==> src/rtl/ped_if.sv <==
// Signal bundle between the vehicle-light side and the pedestrian crossing controller.
// The controller takes the slave modport; whatever drives light/button takes the master side.
interface ped_if #(
  parameter int CNT_W = 4
);
  logic [2:0]       light;
  logic             ped_button;
  logic             walk;
  logic             dont_walk;
  logic [CNT_W-1:0] countdown;
  logic             req_pending;
  logic             light_err;
  logic [1:0]       state_dbg;

  modport master (
    output light, ped_button,
    input  walk, dont_walk, countdown, req_pending, light_err, state_dbg
  );

  modport slave (
    input  light, ped_button,
    output walk, dont_walk, countdown, req_pending, light_err, state_dbg
  );
endinterface

==> src/rtl/ped_crossing_ctrl.sv <==
// Pedestrian crossing controller: grants WALK only during vehicle red, then flashes DON'T WALK,
// and falls back to steady DON'T WALK whenever red is lost. All outputs come straight from flops.
module ped_crossing_ctrl #(
  parameter int WALK_CYCLES  = 8,
  parameter int FLASH_CYCLES = 4,
  parameter int CNT_W        = 4
) (
  input  logic clock,
  input  logic reset_n,
  ped_if.slave bus
);

  typedef enum logic [1:0] {
    S_IDLE       = 2'd0,
    S_WALK       = 2'd1,
    S_FLASH      = 2'd2,
    S_WAIT_CLEAR = 2'd3
  } state_t;

  localparam logic [CNT_W-1:0] WALK_LOAD  = CNT_W'(WALK_CYCLES - 1);
  localparam logic [CNT_W-1:0] FLASH_LOAD = CNT_W'(FLASH_CYCLES - 1);
  localparam logic [CNT_W-1:0] CNT_ZERO   = '0;

  state_t           state_q, state_d;
  logic             walk_q, walk_d;
  logic             dont_walk_q, dont_walk_d;
  logic [CNT_W-1:0] cnt_q, cnt_d;
  logic             req_q, req_d;
  logic             err_q, err_d;
  logic             is_red;
  logic             is_legal;

  always_comb begin
    is_red      = (bus.light == 3'b100);
    is_legal    = is_red || (bus.light == 3'b010) || (bus.light == 3'b001);
    state_d     = state_q;
    walk_d      = walk_q;
    dont_walk_d = dont_walk_q;
    cnt_d       = cnt_q;
    req_d       = req_q;
    err_d       = !is_legal;

    unique case (state_q)
      S_IDLE: begin
        walk_d      = 1'b0;
        dont_walk_d = 1'b1;
        cnt_d       = CNT_ZERO;
        if ((req_q || bus.ped_button) && is_red) begin
          // Entering WALK serves the request; this clear beats a same-edge press.
          state_d     = S_WALK;
          walk_d      = 1'b1;
          dont_walk_d = 1'b0;
          cnt_d       = WALK_LOAD;
          req_d       = 1'b0;
        end else if (bus.ped_button) begin
          req_d = 1'b1;
        end
      end

      S_WALK: begin
        if (!is_red) begin
          // Interrupted walk: remember the pedestrian so the next red re-serves them.
          state_d     = S_IDLE;
          walk_d      = 1'b0;
          dont_walk_d = 1'b1;
          cnt_d       = CNT_ZERO;
          req_d       = 1'b1;
        end else if (cnt_q == CNT_ZERO) begin
          state_d     = S_FLASH;
          walk_d      = 1'b0;
          dont_walk_d = 1'b1;
          cnt_d       = FLASH_LOAD;
        end else begin
          cnt_d = cnt_q - 1'b1;
        end
      end

      S_FLASH: begin
        if (bus.ped_button) begin
          req_d = 1'b1;
        end
        if (!is_red) begin
          state_d     = S_IDLE;
          walk_d      = 1'b0;
          dont_walk_d = 1'b1;
          cnt_d       = CNT_ZERO;
        end else if (cnt_q == CNT_ZERO) begin
          state_d     = S_WAIT_CLEAR;
          walk_d      = 1'b0;
          dont_walk_d = 1'b1;
          cnt_d       = CNT_ZERO;
        end else begin
          dont_walk_d = !dont_walk_q;
          cnt_d       = cnt_q - 1'b1;
        end
      end

      S_WAIT_CLEAR: begin
        // Hold off until red ends so a single red phase is never served twice.
        walk_d      = 1'b0;
        dont_walk_d = 1'b1;
        cnt_d       = CNT_ZERO;
        if (bus.ped_button) begin
          req_d = 1'b1;
        end
        if (!is_red) begin
          state_d = S_IDLE;
        end
      end

      default: begin
        state_d     = S_IDLE;
        walk_d      = 1'b0;
        dont_walk_d = 1'b1;
        cnt_d       = CNT_ZERO;
      end
    endcase
  end

  always_ff @(posedge clock or negedge reset_n) begin
    if (!reset_n) begin
      state_q     <= S_IDLE;
      walk_q      <= 1'b0;
      dont_walk_q <= 1'b1;
      cnt_q       <= CNT_ZERO;
      req_q       <= 1'b0;
      err_q       <= 1'b0;
    end else begin
      state_q     <= state_d;
      walk_q      <= walk_d;
      dont_walk_q <= dont_walk_d;
      cnt_q       <= cnt_d;
      req_q       <= req_d;
      err_q       <= err_d;
    end
  end

  assign bus.walk        = walk_q;
  assign bus.dont_walk   = dont_walk_q;
  assign bus.countdown   = cnt_q;
  assign bus.req_pending = req_q;
  assign bus.light_err   = err_q;
  assign bus.state_dbg   = state_q;

endmodule

==> src/flat_wrapper.sv <==
// flat-port wrapper written by rule: the top's interface ports become plain ports
module ped_crossing_ctrl_flat 
#(
  parameter int WALK_CYCLES  = 8,
  parameter int FLASH_CYCLES = 4,
  parameter int CNT_W        = 4
)
  (clock, reset_n, bus_light, bus_ped_button, bus_walk, bus_dont_walk, bus_countdown, bus_req_pending, bus_light_err, bus_state_dbg);
  ped_if #(.CNT_W(CNT_W)) bus_i ();
  input  logic clock;
  input  logic reset_n;
  input wire logic [$bits(bus_i.light)-1:0] bus_light;
  input wire logic [$bits(bus_i.ped_button)-1:0] bus_ped_button;
  output wire logic [$bits(bus_i.walk)-1:0] bus_walk;
  output wire logic [$bits(bus_i.dont_walk)-1:0] bus_dont_walk;
  output wire logic [$bits(bus_i.countdown)-1:0] bus_countdown;
  output wire logic [$bits(bus_i.req_pending)-1:0] bus_req_pending;
  output wire logic [$bits(bus_i.light_err)-1:0] bus_light_err;
  output wire logic [$bits(bus_i.state_dbg)-1:0] bus_state_dbg;
  assign bus_i.light = bus_light;
  assign bus_i.ped_button = bus_ped_button;
  assign bus_walk = bus_i.walk;
  assign bus_dont_walk = bus_i.dont_walk;
  assign bus_countdown = bus_i.countdown;
  assign bus_req_pending = bus_i.req_pending;
  assign bus_light_err = bus_i.light_err;
  assign bus_state_dbg = bus_i.state_dbg;
  ped_crossing_ctrl #(.WALK_CYCLES(WALK_CYCLES), .FLASH_CYCLES(FLASH_CYCLES), .CNT_W(CNT_W)) u_core (.clock(clock), .reset_n(reset_n), .bus(bus_i));
endmodule
==> config.mk <==
export PLATFORM = asap7
export DESIGN_NAME = ped_crossing_ctrl_flat
export DESIGN_NICKNAME = d
export VERILOG_FILES = /design/src/rtl/ped_if.sv /design/src/rtl/ped_crossing_ctrl.sv /design/src/flat_wrapper.sv
export SDC_FILE = /design/constraint.sdc
export NUM_CORES = 1
export LEC_CHECK = 0
export BUFFER_PORTS_ARGS = -buffer_cell BUFx2_ASAP7_75t_R
export CELL_PAD_IN_SITES_DETAIL_PLACEMENT = 1
export CELL_PAD_IN_SITES_GLOBAL_PLACEMENT = 1
export CORE_MARGIN = 1.2
export CORE_UTILIZATION = 43
export CORNER = BC
export CTS_CLUSTER_DIAMETER = 10
export DETAILED_ROUTE_END_ITERATION = 16
export GPL_ROUTABILITY_DRIVEN = 0
export PLACE_DENSITY_LB_ADDON = 0.3
export SLEW_MARGIN = 30
export SYNTH_ARGS = -nofsm -noshare
export SYNTH_HDL_FRONTEND = slang
export SYNTH_SLANG_ARGS = --single-unit
export TNS_END_PERCENT = 30
==> constraint.sdc <==
# times in ps, capacitances in fF
create_clock -name clock -period 430 [get_ports clock]
set_input_delay 43 -clock clock [delete_from_list [all_inputs] [get_ports clock]]
set_output_delay 43 -clock clock [all_outputs]
set_load 1 [all_outputs]
# ---- After elaboration in Yosys (flattened, before gate mapping)
# Cells that the tools add are included.
# W data, S select, Z words.
dict set report classes {
  addsub 1
  mul 0
  n_div 0
  magnitude_cmp 0
  eq_ne 12
  n_shift 0
  mux 27
  bitwise_logic 0
  reduce_logical 11
}
# op n
set op_table {}
lappend op_table {{$mux W4} 4}
lappend op_table {{$pmux W4 S4} 1}
lappend op_table {{$mux W2} 6}
lappend op_table {{$mux W1} 11}
lappend op_table {{$ne A3 B3 Y1 const B} 3}
lappend op_table {{$pmux W2 S4} 1}
lappend op_table {{$pmux W1 S3} 2}
lappend op_table {{$eq A2 B2 Y1 const B} 2}
lappend op_table {{$logic_not A4 Y1} 1}
lappend op_table {{$ne A2 B2 Y1 const B} 2}
lappend op_table {{$pmux W1 S4} 1}
lappend op_table {{$reduce_and A4 Y1} 1}
lappend op_table {{$reduce_or A2 Y1} 2}
lappend op_table {{$sub A4 B1 Y4 const B} 1}
lappend op_table {{$eq A3 B1 Y1 const B} 1}
lappend op_table {{$eq A3 B2 Y1 const B} 1}
lappend op_table {{$eq A3 B3 Y1 const B} 1}
lappend op_table {{$logic_or A1 B1 Y1} 3}
lappend op_table {{$mux W3} 1}
lappend op_table {{$eq A2 B1 Y1 const B} 1}
lappend op_table {{$logic_not A1 Y1} 2}
lappend op_table {{$logic_not A2 Y1} 1}
lappend op_table {{$ne A2 B1 Y1 const B} 1}
lappend op_table {{$logic_and A1 B1 Y1} 1}
dict set report word_totals {
  register_bits 10
  latchBits 0
  ram_bits 0
  rom_bits 0
  out_inout_bits 10
  word_cells 57
  memories 0
}

# ---- Depth between registers and ports, before layout
# Gate-level depths: netlist of the first run.
dict set report logic_depth {
  word_depth 4
  mapped_depth 5
  mapped_depth_nobuf 4
}

# ---- Least setup slack after synthesis of the first run
# No wires, ideal clock.
dict set report synth_path {
  path_kind {reg2reg}
  start {register u_core.state_q[1], in the netlist u_core.bus.state_dbg[1]}
  end {register u_core.cnt_q[0], in the netlist u_core.bus.countdown[0]}
  t_arrival_ps 127.6
  setup_slack_ps 287.8
  stages_incl_launch_ff 5
  n_path_buf 0
  cell_sequence {DFFASRHQNx1 -> XOR2x1 -> AND3x1 -> OA21x2 -> AO21x2}
}
dict set report synth_between {
  elab_chain_len 2
  elab_cells_between_ends 5
}
# element line_no
set synth_rtl {}
lappend synth_rtl {{start, declared} ped_crossing_ctrl.sv:24} ;# state_t state_q, state_d;
lappend synth_rtl {{start signal, assigned} ped_crossing_ctrl.sv:129} ;# state_q <= state_d;
lappend synth_rtl {{$eq A2 B2 Y1 (tied with other cells)} ped_crossing_ctrl.sv:43} ;# unique case (state_q)
lappend synth_rtl {{$pmux W4 S4 *} ped_crossing_ctrl.sv:43}
lappend synth_rtl {{net u_core.cnt_d[0]} ped_crossing_ctrl.sv:27} ;# logic [CNT_W-1:0] cnt_q, cnt_d;
lappend synth_rtl {{end signal, assigned} ped_crossing_ctrl.sv:132} ;# cnt_q <= cnt_d;
lappend synth_rtl {{end, declared} ped_crossing_ctrl.sv:27}
# The timed path passes the listed nets; every way through them passes the cells marked *.
# A chain may end at the register's enable or synchronous reset.

# ---- Worst setup path after layout of the first run
dict set report layout_path {
  start {register u_core.state_q[1], in the netlist u_core.bus.state_dbg[1]}
  end {output port bus_state_dbg[1]}
}
# element line_no
set layout_lines {}
lappend layout_lines {{end, declared} flat_wrapper.sv:19} ;# output wire logic [$bits(bus_i.state_dbg)-1:0] bus_state_dbg;
# No word-level cell between the ends.

==> flow_summary.toml, run 1 <==
[logic_synthesis]
synth_adder_area_share = 0
mapped_cell_area_um2 = 8.15
synth_seq_area_share = 0.465
yosys_register_bits = 10
yosys.area_share.simple = 0.218
yosysWarnings = 1
syn-instance-count = 58
synthesis.area_per_instance_um2 = 0.141
library_cells_used_by_synthesis = 19
post_synth_xor_area_fraction = 0.0608
synth_comb_area_leader = "simple AND/OR/NAND/NOR gates"
share_of_the_synthesized_area_in_compound_gates_ao_oa_aoi_oai = 0.172

[route]
avgViaCountPerCell = 5.04
drtPass1Iterations = 1
detail-route-antenna-nets = 0
via_count = 580
drt_first_iter_violations = 0
post-route-drc-count = 0
detail_route.wirelength_um = 158
routedWlPerCell_um = 1.37

[timing]
min_period_over_period = 0.398
hold_viol_final = 0
rsz0062_at_grt = "no"
setup_viol = 0
slew_violations = 0
final.min_clock_period_ps = 171
final.setup_skew_ps = 2.12
totalNegativeSetupSlack_ps = 0
slew_headroom = 0.830
fmax_mhz = 5840
worstMarginPinSlew_ps = 54.5

[grt]
grt_max_degree = 11
grt_usage = 0.0501
m3_track_demand_over_resource = 0.104
top_usage_layer = "M3"
grt_first_pass_wirelength_um = 277
m4_usage = 0.0211
first_global_vias = 664
global_route.overflow_total = 0
grt.m2_usage = 0.0931

[hold_path]
worst_hold_check_path_type = "in -> async"

[floorplanning]
io_pins = 16
die-area_um2 = 45.6
initial_core_util = 0.472
dieHeight_um = 6.75
design.core.area_um2 = 17.3
rows = 15
chipWidth_um = 6.75

[cts]
cts.reportedPaths.clkPinSlew_ps = 15
cts.htree.levels = 1
tritoncts = "done"
cts_hold_buf = 0
cts-buffers-inserted = 3
worstSkewPairLatency_ps = 30
cts-root-buf = "BUFx2"
clock_sink_count = 10
post_cts.resized_instances = 0
postCtsSetupBuffers = 0
clockBufferDepth = 2

[cells_and_area]
synthToLayoutAreaGrowth_pct = 32.0
fin_cells = 115
design.final.nets = 92
total_inserted_antenna_cells = 0
post_route_cells_drive_above_1_share = 0.471
mostFrequentLayoutCells = "BUFx2 (18), INVx1 (10), DFFASRHQNx1 (10), TIEHIx1 (10), NOR2x1 (6)"
finish.utilization = 0.623
layout.cells.most_common = "BUFx2"

[run]
timing.max_cap.violations = 0

[setup_path]
endpoint = "bus_state_dbg[1]"
worst_setup_path_startpoint = "u_core.bus.state_dbg[1]"
rr_startpoint = "u_core.bus.state_dbg[0]"
worst-endpoint-arrival_ps = 128
cp_data_required_time_ps = 387
reg2reg_setup_slack_ps = 276
crit_type = "reg -> out"
r2r_end = "u_core.bus.walk"
reg2reg_depth = 4
setup.worst_path.end_class = "output pin"
path_max_fanout = 7
critPathLaunchType = "register"

[run_status]
outcome = "finished, final reports clean"

[place]
placed_cells = 111
detailed_place_hpwl_um = 130
place.port_buffers = 15

[pwr]
peakVddDrop_v = 0.00179
pwr_density_cell_nw_per_um2 = 6980
power_leakage_nw = 5.44
## power breakdown
part | internal [mW] | leakage (nW) | total (mW) | switching, mW
combinational | 0.00798 | 4.07 | 0.0155 | 0.00757
clock | 0.0197 | 0.283 | 0.0323 | 0.0126
sequential | 0.0257 | 1.09 | 0.0273 | 0.00159
## how the worst min path moves through the flow
| stage | to | from |
|---|---|---|
| after floorplan | u_core.bus.dont_walk | reset_n |
| after global placement | u_core.bus.countdown[2] | reset_n |
| after global routing | u_core.bus.countdown[1] | reset_n |
| after CTS | u_core.bus.countdown[1] | reset_n |
| final | u_core.bus.countdown[1] | reset_n |
| after detailed placement | u_core.bus.countdown[2] | reset_n |
## through the flow
stage	instance area (um2)	hold WS, ps	setup WS [ps]	power (mW)
6_report	10.8	11.6	259	0.0751
3_5_place_dp	10.4	47.7	278	0.0435
2_1_floorplan	8.54	17.2	288	0.0390
4_1_cts	10.8	12.6	260	0.0754
5_1_grt	10.8	12.3	255	0.0779
3_3_place_gp	10.4	47.9	280	0.0433
## critical path, cell delays in order, from the launching register on
cell and delay [ps]:
DFFASRHQNx1 61, INVx1 19, BUFx2 17
## logic make-up after synthesis
kind of cell,after synthesis
AOI/OAI and AO/OA,13
DFF,10
and+or+nand+nor,19
buffers and inverters,12
xor gates and xnor gates,3
other,1
## registers in the layout (all words and copies together) (netlist names)
register and flops:
u_core.bus.dont_walk 1, u_core.bus.light_err 1, u_core.bus.req_pending 1, u_core.bus.state_dbg 2, u_core.bus.countdown 4, u_core.bus.walk 1
## cells in the mapped netlist, drive strengths merged
cell type  count  area share
INV           11       0.061
NOR2           6       0.064
OA33           1       0.018
NAND2          2       0.021
BUF            1       0.018
XNOR2          2       0.039
XOR2           1       0.021
AO21           5       0.061
OA211          2       0.029
AOI21          1       0.014
TIEHI          1      0.0054
AND2           5       0.054
OR2            1       0.011
DFFASRHQN     10        0.47
OA21           4       0.050
AND3           5       0.068
## per-layer routing
metal / wire length, um / up-vias
M4: 10 / 13
M1: - / 226
M5: 9 / 0
M6: 0 / 0
M3: 82 / 27
M7: 0 / -
M2: 55 / 314
## layout make-up
type                       count  area, um2
clock buffer                   4      0.394
fill                         149       6.52
inverter                      11      0.496
multi-input combinational     35       3.67
sequential                    10       3.79
tap                           30      0.875
tie                           10      0.437
timing repair buffer          15       1.09
Note: power is estimated with default switching activity, not from simulation.
==> run 2, diff against run 1 <==
--- a/config.mk
+++ b/config.mk
@@ -5,11 +5,13 @@
 export SDC_FILE = /design/constraint.sdc
 export NUM_CORES = 1
 export LEC_CHECK = 0
+export ABC_AREA = 1
 export BUFFER_PORTS_ARGS = -buffer_cell BUFx2_ASAP7_75t_R
 export CELL_PAD_IN_SITES_DETAIL_PLACEMENT = 1
 export CELL_PAD_IN_SITES_GLOBAL_PLACEMENT = 1
+export CORE_ASPECT_RATIO = 1.5
 export CORE_MARGIN = 1.2
-export CORE_UTILIZATION = 43
+export CORE_UTILIZATION = 38
 export CORNER = BC
 export CTS_CLUSTER_DIAMETER = 10
 export DETAILED_ROUTE_END_ITERATION = 16
==> constraint.sdc (replaced) <==
# times in ps, capacitances in fF
create_clock -name clock -period 140 [get_ports clock]
set_input_delay 14 -clock clock [delete_from_list [all_inputs] [get_ports clock]]
set_output_delay 14 -clock clock [all_outputs]
set_load 1 [all_outputs]
==> flow_summary.toml, run 2 <==
[cts]
cts-buffers-inserted = 3
clockBufferDepth = 2
clock_sink_count = 10
cts.htree.levels = 1
tritoncts = "done"
cts.reportedPaths.clkPinSlew_ps = 13
cts-root-buf = "BUFx2"
worstSkewPairLatency_ps = 28

[timing]
rsz0062_at_grt = "yes"
slew_headroom = 0.892
holdWs_ps = 2.88
setup_viol = 8
fmax_mhz = 6840
worstMarginPinSlew_ps = 34.6
hold_viol_final = 0
slew_violations = 0
final.setup_skew_ps = 1.39
final.min_clock_period_ps = 146
min_period_over_period = 1.04
post-route-worst-setup-slack_ps = -6.27

[floorplanning]
io_pins = 16
rows = 23
die-area_um2 = 58.7
design.core.area_um2 = 26.2
chipWidth_um = 6.67
initial_core_util = 0.397
dieHeight_um = 8.81

[logic_synthesis]
yosys.area.top_type_share = 0.365
yosys_register_bits = 10
ys_dominant_reg_cell = "DFFASRHQNx1"
mapped_cell_area_um2 = 10.4
library_cells_used_by_synthesis = 23
yosysMostFrequentCell = "INVx1"
yosys-top-cells-area = "DFFASRHQNx1 (36%), NAND2x2 (9.8%), NAND2x1 (7.6%)"
synth.top_cells.by_count = "INVx1 (13), DFFASRHQNx1 (10), NAND2x1 (9)"
yosysWarnings = 1
yosysTopAreaCell = "DFFASRHQNx1"
synthesis.area_per_instance_um2 = 0.135
postSynth.asyncResetShare = 1.00
syn-instance-count = 77
synth_seq_area_share = 0.365

[route]
avgViaCountPerCell = 4.50
via_count = 752
post-route-drc-count = 0
m3_wirelength_um = 128
routedWlPerCell_um = 1.31
m4_routed_length_um = 14
detail_route.wirelength_um = 218
drt_first_iter_violations = 7
detail-route-antenna-nets = 0
maxUsedRoutingLayer = "M5"
detail_route.wirelength.m2_um = 67
drtPass1Iterations = 2

[grt]
global_route.overflow_total = 0
grt_usage = 0.0509
grt_first_pass_wirelength_um = 358
grt_max_degree = 10
first_global_vias = 797

[setup_path]
worst-endpoint-arrival_ps = 161
path_max_fanout = 3
setup.worst_path.end_class = "register"
cp_data_required_time_ps = 155
critPathLaunchType = "register"
crit_type = "reg -> reg"

[cells_and_area]
total_inserted_antenna_cells = 0
fin_cells = 167
post_route_cells_drive_above_1_share = 0.479
flip_flop_count_of_the_largest_register_all_copies_and_words_added = 4
layout.cells.most_common = "BUFx2"
mostFrequentLayoutCells = "BUFx2 (22), INVx1 (12), BUFx3 (12)"
synthToLayoutAreaGrowth_pct = 44.5
design.final.nets = 129

[pwr]
switchingPower_uw = 168
post-layout-total-power_uw = 397
power.share.switching = 0.424
power_leakage_nw = 8.61
power_report.internal_total_uw = 229
pwr_density_cell_nw_per_um2 = 26400
peakVddDrop_v = 0.0104
power.combinational.fraction = 0.574
power.share.sequential = 0.267
pwr-share-clk = 0.159

[run_status]
outcome = "finished with violations"
violations = "setup timing"

[run]
timing.max_cap.violations = 0

[hold_path]
worst_hold_check_path_type = "in -> reg"

[place]
place.port_buffers = 15
place_ws_ps = -11.1
placed_cells = 157
detailed_place_hpwl_um = 182
run 2: worst paths after layout:
kind	depth (start not counted)	startpoint	slack, ps	endpoint
max in group asynchronous	5	reset_n	93	u_core.bus.countdown[0]
setup / recovery	6	u_core.bus.countdown[0]	-6	u_core.bus.walk
setup reg to reg	6	u_core.bus.countdown[0]	-6	u_core.bus.walk
hold / removal	3	bus_light[1]	3	u_core.bus.light_err
min in group asynchronous	4	reset_n	12	u_core.bus.dont_walk
hold reg to reg	2	u_core.bus.dont_walk	49	u_core.bus.dont_walk
run 2: cells by family (layout without fill, tap and decap cells):
logic type | count (synthesis) | in the layout | synth area share
and+or+nand+nor | 28 | 28 | 0.302
buffers and inverters | 21 | 56 | 0.125
AOI/OAI and AO/OA | 16 | 16 | 0.189
DFF | 10 | 10 | 0.365
other | 1 | 10 | 0.00421
xor gates and xnor gates | 1 | 1 | 0.0154
run 2: power by group through the flow:
stage | sequential [mW] | combinational (mW) | clock [mW]
after global routing | 0.107 | 0.239 | 0.0685
after detailed placement | 0.117 | 0.199 | 0
final | 0.106 | 0.228 | 0.0632
after CTS | 0.106 | 0.227 | 0.0648
after floorplan | 0.119 | 0.125 | 0
after global placement | 0.117 | 0.197 | 0
run 2: through the flow:
step / instance area, um2 / utilization / TNS [ps]
floorplan: 10.8 / - / -46.5
detailed placement: 14.1 / 0.539 / -62.8
global route: 15.0 / 0.574 / -58.6
CTS: 14.9 / 0.568 / -24.0
global placement: 14.1 / 0.539 / -45.1
finish: 15.0 / 0.574 / -21.6
run 2: cell type report:
class	instances	area, um2
fillers	207	11.1
tie cells	10	0.437
multi-input cells	45	5.32
inverters	19	1.04
clock buffers	3	0.219
flip-flops and latches	10	3.79
well taps	46	1.34
repair buffers	34	2.87
run 2: timing repair:
action | 4_1_cts | 5_1_grt
hold buffers | 3 | 1
setup buffers | 3 | 0
pin swaps | 5 | 1
endpoints found under the hold margin | 10 | 1
setup endpoints to repair | 8 | 9
resized for setup | 0 | 3
run 2: critical path, stage by stage (launching register included):
cell	delay [ps]
DFFASRHQNx1	49
NAND2x2	16
NOR3x1	14
INVx2	14
NAND2x2	11
OR2x2	20
NAND2x2	7
run 2: metal layers:
| layer | vias up | track usage |
|---|---|---|
| M7 | - | 0 |
| M6 | 0 | 0 |
| M5 | 0 | 0.0222 |
| M4 | 11 | 0.0156 |
| M3 | 25 | 0.121 |
| M2 | 404 | 0.0846 |
| M1 | 312 | - |
==> run 3, diff against run 2 <==
--- a/config.mk
+++ b/config.mk
@@ -17,6 +17,7 @@
 export DETAILED_ROUTE_END_ITERATION = 16
 export GPL_ROUTABILITY_DRIVEN = 0
 export PLACE_DENSITY_LB_ADDON = 0.3
+export SETUP_SLACK_MARGIN = 20.0
 export SLEW_MARGIN = 30
 export SYNTH_ARGS = -nofsm -noshare
 export SYNTH_HDL_FRONTEND = slang
==> flow_summary.toml, run 3 (synthesis gave the netlist of run 2 again) <==
[run_status]
outcome = "finished with violations"
violations = "setup timing"

[pwr]
pwr-share-clk = 0.234
power_report.internal_total_uw = 256
pwr_density_cell_nw_per_um2 = 28400
power.share.sequential = 0.250
power_leakage_nw = 8.59
peakVddDrop_v = 0.0105
power.share.switching = 0.398
power.combinational.fraction = 0.516
switchingPower_uw = 169

[cts]
clockBufferDepth = 2
tritoncts = "done"
cts-root-buf = "BUFx2"
cts.htree.levels = 1
cts.reportedPaths.clkPinSlew_ps = 15
cts-buffers-inserted = 3
clock_sink_count = 10
worstSkewPairLatency_ps = 29

[route]
drt_first_iter_violations = 9
detail_route.wirelength.m2_um = 65
m4_routed_length_um = 13
m3_wirelength_um = 127
routedWlPerCell_um = 1.31
drtPass1Iterations = 2
detail_route.wirelength_um = 216
detail-route-antenna-nets = 0
avgViaCountPerCell = 4.54
via_count = 749
post-route-drc-count = 0

[run]
timing.max_cap.violations = 0

[place]
place.port_buffers = 15
place_ws_ps = -3.38
detailed_place_hpwl_um = 181
dpl-instance-area_um2 = 14.2

[timing]
hold_viol_final = 0
rsz0062_at_grt = "yes"
worstMarginPinSlew_ps = 36.1
slew_headroom = 0.887
post-route-worst-setup-slack_ps = -4.38
setup_viol = 8
final.setup_skew_ps = 1.52
totalNegativeSetupSlack_ps = -18.0
final.min_clock_period_ps = 144
min_period_over_period = 1.03
fmax_mhz = 6930
slew_violations = 0

[grt]
grt_usage = 0.0513
top_usage_layer = "M3"
grt_max_degree = 11
m4_usage = 0.0141
grt.m2_usage = 0.0880
global_route.overflow_total = 0
m3_track_demand_over_resource = 0.121
first_global_vias = 815
grt_first_pass_wirelength_um = 361

[setup_path]
reg2reg_depth = 6
setup.worst_path.end_class = "register"
critical_path.slowest_cell = "DFFASRHQNx1"
crit_type = "reg -> reg"
path_max_fanout = 3
critPathLaunchType = "register"
cp_data_required_time_ps = 156
worstPathBufferInverterCount = 2
cpLargestDelayFamily = "flip-flops"
crit_cells = 6
critical_path.cell_chain = "NAND2x2 > NOR3x1 > INVx2 > BUFx3 > AOI21x1 > OAI21x1"
worst-endpoint-arrival_ps = 160
max_incr_delay_on_cp_ps = 50

[hold_path]
min_path_cells = 3
worst_hold_check_path_type = "in -> reg"

[cells_and_area]
total_inserted_antenna_cells = 0
synthToLayoutAreaGrowth_pct = 43.8
flip_flop_count_of_the_largest_register_all_copies_and_words_added = 4
design.final.nets = 126
post_route_cells_drive_above_1_share = 0.471
mostFrequentLayoutCells = "BUFx2 (17), BUFx3 (14), INVx1 (11)"
design_area_um2 = 14.9
layout.cells.most_common = "BUFx2"
fillers = 212

[floorplanning]
io_pins = 16
dieHeight_um = 8.81
rows = 23
die-area_um2 = 58.7
chipWidth_um = 6.67
design.core.area_um2 = 26.2
initial_core_util = 0.397
[run 3: final timing paths]
kind	end	start	slack, ps
worst min register to register	u_core.bus.dont_walk	u_core.bus.dont_walk	48
worst max-delay path	u_core.bus.countdown[0]	u_core.bus.countdown[1]	-4
worst max register to register	u_core.bus.countdown[0]	u_core.bus.countdown[1]	-4
max in group asynchronous	u_core.bus.dont_walk	reset_n	109
worst min-delay path	u_core.bus.light_err	bus_light[1]	2
min in group asynchronous	u_core.bus.state_dbg[0]	reset_n	7
[run 3: repair_timing]
action / CTS / global route
cloned: 0 / 0
gates resized for setup: 4 / 1
setup buffers: 1 / 1
pin swaps: 4 / 2
endpoints found under the hold margin: 10 / 0
hold buffers: 2 / 0
endpoints found under the setup margin: 13 / 15
[run 3: routing by layer]
layer,share of wire,vias up
M4,0.060,11
M6,0,0
M1,-,307
M7,0,-
M2,0.30,401
M3,0.59,30
M5,0.042,0
[run 3: through the flow]
| stage | std cells | utilization | power [mW] | hold WS, ps |
|---|---|---|---|---|
| after floorplan | 86 | - | 0.243 | -11.8 |
| after global placement | 157 | 0.541 | 0.319 | 18.8 |
| after detailed placement | 157 | 0.541 | 0.321 | 18.5 |
| after CTS | 164 | 0.567 | 0.426 | 1.79 |
| after global routing | 165 | 0.571 | 0.444 | 1.13 |
| final | 165 | 0.571 | 0.424 | 2.08 |
[run 3: layout make-up]
type	instances	area, um2	area share
sequential	10	3.79	0.254
timing repair buffer	31	2.68	0.180
multi-input combinational	45	5.26	0.352
tap	46	1.34	0.0898
inverter	19	1.04	0.0693
tie	10	0.437	0.0293
clock buffer	4	0.394	0.0263
[run 3: power by group through the flow]
stage / clock, mW / combinational (mW) / sequential, mW
after global routing: 0.106 / 0.231 / 0.107
final: 0.0994 / 0.219 / 0.106
after detailed placement: 0 / 0.213 / 0.108
after CTS: 0.101 / 0.219 / 0.106
after global placement: 0 / 0.211 / 0.108
after floorplan: 0 / 0.125 / 0.119
[run 3: worst register-to-register path: cells and delay by family, from the launching register on]
| family | cells | stage delay (ps) |
|---|---|---|
| flip-flops | 1 | 50 |
| AO/OA/AOI/OAI | 2 | 21 |
| buffers and inverters | 2 | 30 |
| AND/OR/NAND/NOR | 2 | 30 |
